[config.mk]
export PLATFORM = asap7
export DESIGN_NAME = map_recovery_ctrl_flat
export DESIGN_NICKNAME = d
export VERILOG_FILES = /design/src/rtl/map_recovery_if.sv /design/src/rtl/map_recovery_ctrl.sv /design/src/flat_wrapper.sv
export SDC_FILE = /design/constraint.sdc
export NUM_CORES = 1
export LEC_CHECK = 0
export ABC_AREA = 0
export BUFFER_PORTS_ARGS = -buffer_cell BUFx2_ASAP7_75t_R
export CAP_MARGIN = 10
export CORE_MARGIN = 2
export CORE_UTILIZATION = 50
export CORNER = BC
export DETAILED_ROUTE_END_ITERATION = 8
export HOLD_SLACK_MARGIN = 3.0
export PLACE_DENSITY = 0.81
export SYNTH_ARGS = -nofsm -noshare
export SYNTH_HDL_FRONTEND = slang
export SYNTH_SLANG_ARGS = --single-unit
[constraint.sdc]
# times in ps, capacitances in fF
create_clock -name clk -period 251 [get_ports clk]
set_clock_uncertainty 5 [all_clocks]
set_input_delay 12.55 -clock clk [delete_from_list [all_inputs] [get_ports clk]]
set_output_delay 12.55 -clock clk [all_outputs]
set_load 1 [all_outputs]
[src/rtl/map_recovery_if.sv]
// Bundles the signals exchanged between the rename-map recovery controller
// and its neighbours: the ROB (flush/retire), the architectural map (read port)
// and the speculative rename map table (write port).
//
// Modports:
//   slave  - the recovery controller: takes the flush/retire strobes and the
//            architectural-map read data; drives the read index, the map table
//            write port and the busy/done status.
//   master - the surrounding pipeline (or a testbench) driving the other side.
interface map_recovery_if #(
  parameter int AREG_W = 5,
  parameter int PREG_W = 6
);
  logic              mispredict_i;
  logic              retire_en_i;
  logic [AREG_W-1:0] retire_areg_idx_i;
  logic [PREG_W-1:0] retire_preg_i;
  logic [AREG_W-1:0] amap_read_idx_o;
  logic [PREG_W-1:0] amap_read_data_i;
  logic              mt_wr_en_o;
  logic [AREG_W-1:0] mt_wr_idx_o;
  logic [PREG_W-1:0] mt_wr_preg_o;
  logic              recovery_busy_o;
  logic              recovery_done_o;

  modport slave (
    input  mispredict_i, retire_en_i, retire_areg_idx_i, retire_preg_i,
    input  amap_read_data_i,
    output amap_read_idx_o, mt_wr_en_o, mt_wr_idx_o, mt_wr_preg_o,
    output recovery_busy_o, recovery_done_o
  );

  modport master (
    output mispredict_i, retire_en_i, retire_areg_idx_i, retire_preg_i,
    output amap_read_data_i,
    input  amap_read_idx_o, mt_wr_en_o, mt_wr_idx_o, mt_wr_preg_o,
    input  recovery_busy_o, recovery_done_o
  );
endinterface

[src/rtl/map_recovery_ctrl.sv]
// Rename-map recovery controller. On a mispredict it walks the architectural
// map one entry per cycle and copies it into the speculative rename map table.
// Retires that land during the walk are merged so the table ends up equal to
// the architectural map as of the last copy cycle:
//   - retire to an already-copied entry  -> rewrite that entry (walk stalls)
//   - retire to the entry being copied   -> forward the retiring tag
//   - retire to a not-yet-copied entry   -> nothing; the walk reads it later
//
// Ports:
//   clk  - clock, rising edge
//   rst  - asynchronous reset, active-low
//   bus  - map_recovery_if.slave (flush/retire in, amap read port,
//          map table write port, busy/done status)
module map_recovery_ctrl #(
  parameter int NUM_AREG = 32,
  parameter int AREG_W   = 5,
  parameter int PREG_W   = 6
) (
  input  logic             clk,
  input  logic             rst,
  map_recovery_if.slave    bus
);

  typedef enum logic [1:0] {
    S_IDLE = 2'd0,
    S_COPY = 2'd1,
    S_DONE = 2'd2
  } state_t;

  localparam logic [AREG_W:0] CNT_LAST = (AREG_W+1)'(NUM_AREG - 1);
  localparam logic [AREG_W:0] CNT_ONE  = (AREG_W+1)'(1);

  state_t          r_state;
  state_t          w_state_nxt;
  logic [AREG_W:0] r_cnt;
  logic [AREG_W:0] w_cnt_nxt;
  logic            w_redo;
  logic            w_fwd;

  // Retire index compared against the walk pointer (zero-extended to cnt width).
  assign w_redo = bus.retire_en_i && ({1'b0, bus.retire_areg_idx_i} <  r_cnt);
  assign w_fwd  = bus.retire_en_i && ({1'b0, bus.retire_areg_idx_i} == r_cnt);

  // State register
  always_ff @(posedge clk or negedge rst) begin
    if (!rst) begin
      r_state <= S_IDLE;
      r_cnt   <= '0;
    end else begin
      r_state <= w_state_nxt;
      r_cnt   <= w_cnt_nxt;
    end
  end

  // Next-state logic
  always_comb begin
    w_state_nxt = r_state;
    w_cnt_nxt   = r_cnt;
    case (r_state)
      S_IDLE: begin
        if (bus.mispredict_i) begin
          w_state_nxt = S_COPY;
          w_cnt_nxt   = '0;
        end
      end
      S_COPY: begin
        if (bus.mispredict_i) begin
          // Restart from entry 0; this cycle's write is still issued below.
          w_state_nxt = S_COPY;
          w_cnt_nxt   = '0;
        end else if (!w_redo) begin
          // A redo steals the write port, so the walk only advances otherwise.
          w_cnt_nxt = r_cnt + CNT_ONE;
          if (r_cnt == CNT_LAST) begin
            w_state_nxt = S_DONE;
          end
        end
      end
      S_DONE: begin
        w_cnt_nxt = '0;
        if (bus.mispredict_i) begin
          w_state_nxt = S_COPY;
        end else begin
          w_state_nxt = S_IDLE;
        end
      end
      default: begin
        w_state_nxt = S_IDLE;
        w_cnt_nxt   = '0;
      end
    endcase
  end

  // Output logic
  always_comb begin
    bus.mt_wr_en_o      = 1'b0;
    bus.mt_wr_idx_o     = '0;
    bus.mt_wr_preg_o    = '0;
    bus.amap_read_idx_o = '0;
    bus.recovery_busy_o = 1'b0;
    bus.recovery_done_o = 1'b0;
    case (r_state)
      S_COPY: begin
        bus.recovery_busy_o = 1'b1;
        bus.mt_wr_en_o      = 1'b1;
        bus.amap_read_idx_o = r_cnt[AREG_W-1:0];
        if (w_redo) begin
          bus.mt_wr_idx_o  = bus.retire_areg_idx_i;
          bus.mt_wr_preg_o = bus.retire_preg_i;
        end else if (w_fwd) begin
          // The amap is written at the same edge, so its read data is stale.
          bus.mt_wr_idx_o  = r_cnt[AREG_W-1:0];
          bus.mt_wr_preg_o = bus.retire_preg_i;
        end else begin
          bus.mt_wr_idx_o  = r_cnt[AREG_W-1:0];
          bus.mt_wr_preg_o = bus.amap_read_data_i;
        end
      end
      S_DONE: begin
        bus.recovery_done_o = 1'b1;
      end
      default: begin
      end
    endcase
  end

endmodule

[src/flat_wrapper.sv]
// flat-port wrapper written by rule: the top's interface ports become plain ports
module map_recovery_ctrl_flat 
#(
  parameter int NUM_AREG = 32,
  parameter int AREG_W   = 5,
  parameter int PREG_W   = 6
)
  (clk, rst, bus_mispredict_i, bus_retire_en_i, bus_retire_areg_idx_i, bus_retire_preg_i, bus_amap_read_data_i, bus_amap_read_idx_o, bus_mt_wr_en_o, bus_mt_wr_idx_o, bus_mt_wr_preg_o, bus_recovery_busy_o, bus_recovery_done_o);
  map_recovery_if #(.AREG_W(AREG_W), .PREG_W(PREG_W)) bus_i ();
  input  logic clk;
  input  logic rst;
  input wire logic [$bits(bus_i.mispredict_i)-1:0] bus_mispredict_i;
  input wire logic [$bits(bus_i.retire_en_i)-1:0] bus_retire_en_i;
  input wire logic [$bits(bus_i.retire_areg_idx_i)-1:0] bus_retire_areg_idx_i;
  input wire logic [$bits(bus_i.retire_preg_i)-1:0] bus_retire_preg_i;
  input wire logic [$bits(bus_i.amap_read_data_i)-1:0] bus_amap_read_data_i;
  output wire logic [$bits(bus_i.amap_read_idx_o)-1:0] bus_amap_read_idx_o;
  output wire logic [$bits(bus_i.mt_wr_en_o)-1:0] bus_mt_wr_en_o;
  output wire logic [$bits(bus_i.mt_wr_idx_o)-1:0] bus_mt_wr_idx_o;
  output wire logic [$bits(bus_i.mt_wr_preg_o)-1:0] bus_mt_wr_preg_o;
  output wire logic [$bits(bus_i.recovery_busy_o)-1:0] bus_recovery_busy_o;
  output wire logic [$bits(bus_i.recovery_done_o)-1:0] bus_recovery_done_o;
  assign bus_i.mispredict_i = bus_mispredict_i;
  assign bus_i.retire_en_i = bus_retire_en_i;
  assign bus_i.retire_areg_idx_i = bus_retire_areg_idx_i;
  assign bus_i.retire_preg_i = bus_retire_preg_i;
  assign bus_i.amap_read_data_i = bus_amap_read_data_i;
  assign bus_amap_read_idx_o = bus_i.amap_read_idx_o;
  assign bus_mt_wr_en_o = bus_i.mt_wr_en_o;
  assign bus_mt_wr_idx_o = bus_i.mt_wr_idx_o;
  assign bus_mt_wr_preg_o = bus_i.mt_wr_preg_o;
  assign bus_recovery_busy_o = bus_i.recovery_busy_o;
  assign bus_recovery_done_o = bus_i.recovery_done_o;
  map_recovery_ctrl #(.NUM_AREG(NUM_AREG), .AREG_W(AREG_W), .PREG_W(PREG_W)) u_core (.clk(clk), .rst(rst), .bus(bus_i));
endmodule
==> impl_results.md, run 1 <==
* Post_cts resized at 0
* Worst EP required at 233 ps
* Tcrit/Tclk final at 0.967
* Cell taking the most area after synthesis: DFFASRHQNx1
* Reg2reg setup slack at 26 ps
* FF-to-FF End: u_core.r_cnt[3]
* Total Routing Usage GR at 0.0475
* Hold Vio Cnt, Final at 0
* Starting Density at 0.545
* Share of cells above drive strength 1 at 0.506
* Worst vdd ir at 3.17 mV
* Seq/Total Area, Yosys at 0.221
* Nets@finish at 183
* Placed Area at 17.2 um^2
* Final Cell Area at 17.9 um^2
* Hpwl dp at 289 um
* CP startpoint: u_core.r_cnt[3]
* Total power at 0.136 mW
* Drt pass-1 iters at 2
* Final setup vio count at 0
* Setup WS post-layout at 8.29 ps
* Critical path peak fanout at 18
* Syn avg cell area at 0.124 um^2
* Number of global-route vias before repair at 1149
* Pleak at 10.9 nW
* Outcome: finished clean
* Synth Instances at 111
* Max-slew violations at 0
* CORE AREA at 25.2 um^2
* Largest net degree at the start of global routing at 19
* H-Tree Depth at 1
* Area delta synth->final at 30.7%
* Slew margin rel. at 0.751
* Final min period at 243 ps
* PortBufs at 39
* Critical path's slowest cell: DFFASRHQNx1
* Area contributors post-synth: DFFASRHQNx1 22%, AND3x1 7.0%, NAND2x1 5.7%
* R2R cell count at 6
* Clock Sinks at 8
* First-pass GRT wire length at 542 um
* Core Util, Final at 0.712
* Root Driver: BUFx2
* TritonCTS buffer count at 3
* Setup WS pre-CTS at 28.3 ps
* Ports at 40
* Final RePlAce weighted congestion at 0.524
* Yosys warnings at 1
* Worst hold slack at 9.39 ps
* DR DRC count at 0
* CTS tree: done
* Routed length per placed instance at 1.74 um
* CP endpoint kind: output port
* Synth cell types at 35
* Fmax achieved at 4.12 GHz
* Crit path largest cell delay at 55 ps
* Die height at 9.24 um
* Clock Tree Buf Depth at 2
* GRT overflow at 0
* Max Cap Viol at 0
* Initial DRC count at 13
* Clk pin slew, worst setup/hold paths at 12 ps
* Via count at 1250
* Top-area cell type share of the netlist area at 0.221
* Skew-Pair Late Insertion Delay at 28 ps
* N_diodes at 0
* FF+latch count, synth at 8
* Total Routed Length at 342 um
* Final antenna-violating net count at 0
* FP Rows at 18
* Crit path to: bus_mt_wr_preg_o[2]
* Crit path DAT at 225 ps
* Slew @ Worst Pin at 79.6 ps
* Final Non-Filler Cells at 196
* Pwr Density at 7570 nW/um^2
* Crit Path Class: reg -> out
* Fin Setup TNS at 0 ps
* Dpl cells at 187
* Post-DR vias/cell at 6.38
* Reg2reg start: u_core.r_cnt[3]
* Die area at 85.3 um^2
* Die Width at 9.24 um
* Crit start category: flip-flop
* HP Class: in -> reg
* Synthesized area at 13.7 um^2
* Crit path cell chain: AO22x1 -> AO221x1 -> OA21x2 -> NAND2x2 -> AO21x2 -> BUFx2
-- sequential cells by signal (all words and copies together), names as in the netlist --
signal	cells
u_core.r_state	2
u_core.r_cnt	6
-- area by class of cell --
cell class | instances | area [um^2]
Clock buffer | 3 | 0.219
Fill cell | 149 | 7.26
Inverter | 12 | 0.525
Multi-Input combinational cell | 80 | 8.98
Sequential cell | 8 | 3.03
Tap cell | 36 | 1.05
Tie cell | 8 | 0.350
Timing Repair Buffer | 49 | 3.78
-- synth_stat cells, drive strengths merged --
cell type / n
DFFASRHQN: 8
AND3: 14
AOI21: 3
INV: 12
NAND3: 2
OAI22: 1
XNOR2: 4
OA21: 1
BUF: 10
AOI211: 2
AND5: 1
OA211: 5
NOR2: 3
AO21: 12
AO221: 2
OR2: 2
AO22: 1
NAND2: 10
XOR2: 1
OR4: 2
AND2: 4
AOI22: 1
OR3: 2
AND4: 7
TIEHI: 1
-- metal layers --
metal	track usage	part of all wire	vias up	wire [um]
M7	0	0	-	0
M5	0.0223	0.067	0	23
M1	-	-	475	-
M2	0.0892	0.33	656	113
M4	0.0230	0.10	30	35
M6	0	0	0	0
M3	0.0963	0.49	89	169
-- placed cells by master (no fill, tap or decap), drive strengths merged --
| cell | instances |
|---|---|
| AND2 | 4 |
| AND3 | 14 |
| AND4 | 7 |
| AND5 | 1 |
| AO21 | 12 |
| AO22 | 1 |
| AO221 | 2 |
| AOI21 | 3 |
| AOI211 | 2 |
| AOI22 | 1 |
| BUF | 52 |
| DFFASRHQN | 8 |
| INV | 12 |
| NAND2 | 10 |
| NAND3 | 2 |
| NOR2 | 3 |
| OA21 | 1 |
| OA211 | 5 |
| OAI22 | 1 |
| OR2 | 2 |
| OR3 | 2 |
| OR4 | 2 |
| TIEHI | 8 |
| XNOR2 | 4 |
| XOR2 | 1 |
-- cell families after synthesis --
family                    share of synthesized area
and+or+nand+nor                               0.357
AOI/OAI and AO/OA                             0.236
buffers and inverters                         0.121
DFF                                           0.221
xor gates and xnor gates                     0.0616
other                                       0.00319
-- worst min-delay path by stage --
stage                      from                end  slack [ps]  depth (start not counted)
2_1_floorplan               rst    u_core.r_cnt[0]          -9                          0
3_3_place_gp                rst    u_core.r_cnt[4]          13                          1
5_1_grt        bus_mispredict_i  u_core.r_state[0]           9                          4
3_5_place_dp                rst    u_core.r_cnt[2]          13                          1
4_1_cts        bus_mispredict_i  u_core.r_state[0]           9                          4
6_report       bus_mispredict_i  u_core.r_state[0]           9                          4
-- where the power goes --
part           internal [mW]  switching (mW)  leakage, nW  total (mW)
registers             0.0325         0.00206        0.850      0.0346
clock network         0.0160          0.0165        0.130      0.0325
logic                 0.0388          0.0299         9.96      0.0687
total                 0.0874          0.0484         10.9       0.136
-- what timing repair did --
item | in CTS | in global routing
hold buffers | 4 | 0
setup buffers | 0 | 2
setup endpoints to repair | 0 | 3
endpoints found under the hold margin | 9 | 0
-- worst max-delay path, delay by kind of cell, from the launching register on --
| family | cells | cell delay (ps) |
|---|---|---|
| flops | 1 | 55 |
| buf+inv | 1 | 13 |
| simple gates | 1 | 25 |
| compound gates | 4 | 100 |
No activity file was read; power rests on OpenSTA's default activity.
==> run 2, diff against run 1 <==
--- a/config.mk
+++ b/config.mk
@@ -7,10 +7,10 @@
 export LEC_CHECK = 0
 export ABC_AREA = 0
 export BUFFER_PORTS_ARGS = -buffer_cell BUFx2_ASAP7_75t_R
-export CAP_MARGIN = 10
 export CORE_MARGIN = 2
 export CORE_UTILIZATION = 50
 export CORNER = BC
+export CTS_BUF_LIST = BUFx4_ASAP7_75t_R BUFx8_ASAP7_75t_R BUFx16f_ASAP7_75t_R
 export DETAILED_ROUTE_END_ITERATION = 8
 export HOLD_SLACK_MARGIN = 3.0
 export PLACE_DENSITY = 0.81
==> run 2 against run 1 <==
Critical path depth is 1 higher. Total power is 13% higher. Combinational power is 7.1% higher. Via count is 3.4% higher. Die area did not move. Global-route usage about the same. Register-to-register slack got worse by 7 ps. First-iteration DRC count shrank 15%. Non-clock buffer count increased by 8. Sequential share of layout area decreased by 0.70 points. Core utilization rose by 3.1 points.
==> impl_results.md, run 2 (synthesis gave the netlist of run 1 again) <==
* Outcome: finished clean
* Die Width at 9.24 um (unchanged)
* Hpwl dp at 289 um (unchanged)
* H-Tree Depth at 1 (unchanged)
* Clock Tree Buf Depth at 2 (unchanged)
* Share of cells above drive strength 1 at 0.530 (+0.0235)
* Max FFs per register at 6 (unchanged)
* Worst vdd ir at 3.43 mV (+8.2%)
* Final min period at 245 ps (+1.97 ps)
* Final Non-Filler Cells at 204 (+4.1%)
* Crit path DAT at 227 ps (+2 ps)
* Hold Vio Cnt, Final at 0 (unchanged)
* CORE AREA at 25.2 um^2 (unchanged)
* Max-slew violations at 0 (unchanged)
* N_diodes at 0 (unchanged)
* Worst hold slack at 4.44 ps (-4.94 ps)
* Biggest register: u_core.r_cnt
* Die area at 85.3 um^2 (unchanged)
* Setup WS pre-CTS at 28.3 ps (unchanged)
* Post-DR vias/cell at 6.33 (-0.69%)
* Ports at 40 (unchanged)
* GRT overflow at 0 (unchanged)
* Final antenna-violating net count at 0 (unchanged)
* Worst EP required at 233 ps (about the same)
* First-pass GRT wire length at 547 um (+0.92%)
* Routed length per placed instance at 1.73 um (-0.83%)
* HP Class: in -> async
* Final Cell Area at 18.7 um^2 (+4.3%)
* Total power at 0.153 mW (+13%)
* Starting Density at 0.545 (unchanged)
* Max Cap Viol at 0 (unchanged)
* Commonest non-fill, non-tap cell in the layout: BUFx2
* Tcrit/Tclk final at 0.975 (+0.00784)
* Critical path peak fanout at 5 (-13)
* Nets@finish at 191 (+4.4%)
* Core Util, Final at 0.742 (+0.0307)
* DR DRC count at 0 (unchanged)
* Crit start category: flip-flop
* Total Routed Length at 353 um (+3.2%)
* Most frequent cells in the layout: 44 x BUFx2, 12 x INVx1, 11 x AND3x1, 11 x BUFx3, 9 x NAND2x1
* PortBufs at 39 (unchanged)
* Skew-Pair Late Insertion Delay at 34 ps (+7 ps)
* Fin Setup TNS at 0 ps (unchanged)
* M2 wire length at 117 um (+3.5%)
* Placed Area at 17.2 um^2 (unchanged)
* Pleak at 11.9 nW (+8.4%)
* FP Rows at 18 (unchanged)
* CTS tree: done
* Initial DRC count at 11 (-2)
* Final RePlAce weighted congestion at 0.524 (unchanged)
* Slew margin rel. at 0.751 (about the same)
* M4 routed WL at 33 um (-5.7%)
* Crit Path Class: reg -> out
* Die height at 9.24 um (unchanged)
* Area delta synth->final at 36.3%
* Via count at 1292 (+3.4%)
* Largest net degree at the start of global routing at 19 (unchanged)
* RSZ-0062 raised after global routing: false
* Slew @ Worst Pin at 79.5 ps (-0.0407 ps)
* Final setup vio count at 0 (unchanged)
* Number of global-route vias before repair at 1170 (+1.8%)
* Total Routing Usage GR at 0.0476 (+0.000162)
* Dpl cells at 187 (unchanged)
* Root Driver: BUFx4
* CP endpoint kind: output port
* Clock Sinks at 8 (unchanged)
* Detail Route M3 WL at 178 um (+5.3%)
* Fmax achieved at 4.09 GHz (-0.80%)
* Pwr Density at 8180 nW/um^2 (+8.0%)
* Clk pin slew, worst setup/hold paths at 10 ps (-2 ps)
* Drt pass-1 iters at 2 (unchanged)
* TritonCTS buffer count at 3 (unchanged)
* Setup WS post-layout at 6.32 ps (-1.97 ps)
* Largest regs: u_core.r_cnt (6), u_core.r_state (2)
-- run 2: cell types whose count changed in the layout (fill, tap and decap cells not counted) --
cell	before	now
BUFx3	4	11
BUFx4	0	3
BUFx2	46	44
-- run 2: worst paths after layout --
path                                        from                  end  slack, ps  cells after the start
worst max-delay path             u_core.r_cnt[4]  bus_mt_wr_preg_o[0]          6                      7
worst min-delay path                         rst      u_core.r_cnt[4]          4                      4
worst max register to register   u_core.r_cnt[3]      u_core.r_cnt[3]         20                      8
worst min register to register   u_core.r_cnt[5]      u_core.r_cnt[5]         60                      3
max in group asynchronous                    rst    u_core.r_state[1]        225                      4
min in group clk                bus_mispredict_i    u_core.r_state[0]         15                      5
-- run 2: per-layer routing --
metal / share of wire / track usage / vias to the layer above
M1: - / - / 490
M2: 0.33 / 0.0913 / 688
M3: 0.50 / 0.0977 / 84
M4: 0.093 / 0.0211 / 30
M5: 0.065 / 0.0209 / 0
M6: 0 / 0 / 0
M7: 0 / 0 / -
-- run 2: worst max-delay path, cell delays in order, from the launching register on --
cell         delay [ps]
DFFASRHQNx1          55
XOR2x1               23
AO221x1              21
OA21x2               22
BUFx3                18
AND4x1               24
AO21x2               13
BUFx2                13
-- run 2: area by class of cell --
| cell class | count | area (um^2) |
|---|---|---|
| Clock buffer | 3 | 0.306 |
| Fill cell | 141 | 6.49 |
| Inverter | 12 | 0.525 |
| Multi-Input combinational cell | 80 | 8.98 |
| Sequential cell | 8 | 3.03 |
| Tap cell | 36 | 1.05 |
| Tie cell | 8 | 0.350 |
| Timing Repair Buffer | 57 | 4.46 |
-- run 2: report_power, final --
part / leakage [nW] / switching (mW) / internal, mW
Combinational: 10.8 / 0.0313 / 0.0423
Sequential: 0.850 / 0.00169 / 0.0326
Clock: 0.228 / 0.0166 / 0.0284
Total: 11.9 / 0.0496 / 0.103
-- run 2: repair_timing --
item | CTS | global route
hold buffers | 5 | 0
hold endpoints to repair | 10 | 0
setup endpoints to repair | 5 | 6
gates resized for setup | 0 | 0
cloned | 0 | 0
setup buffers | 3 | 6
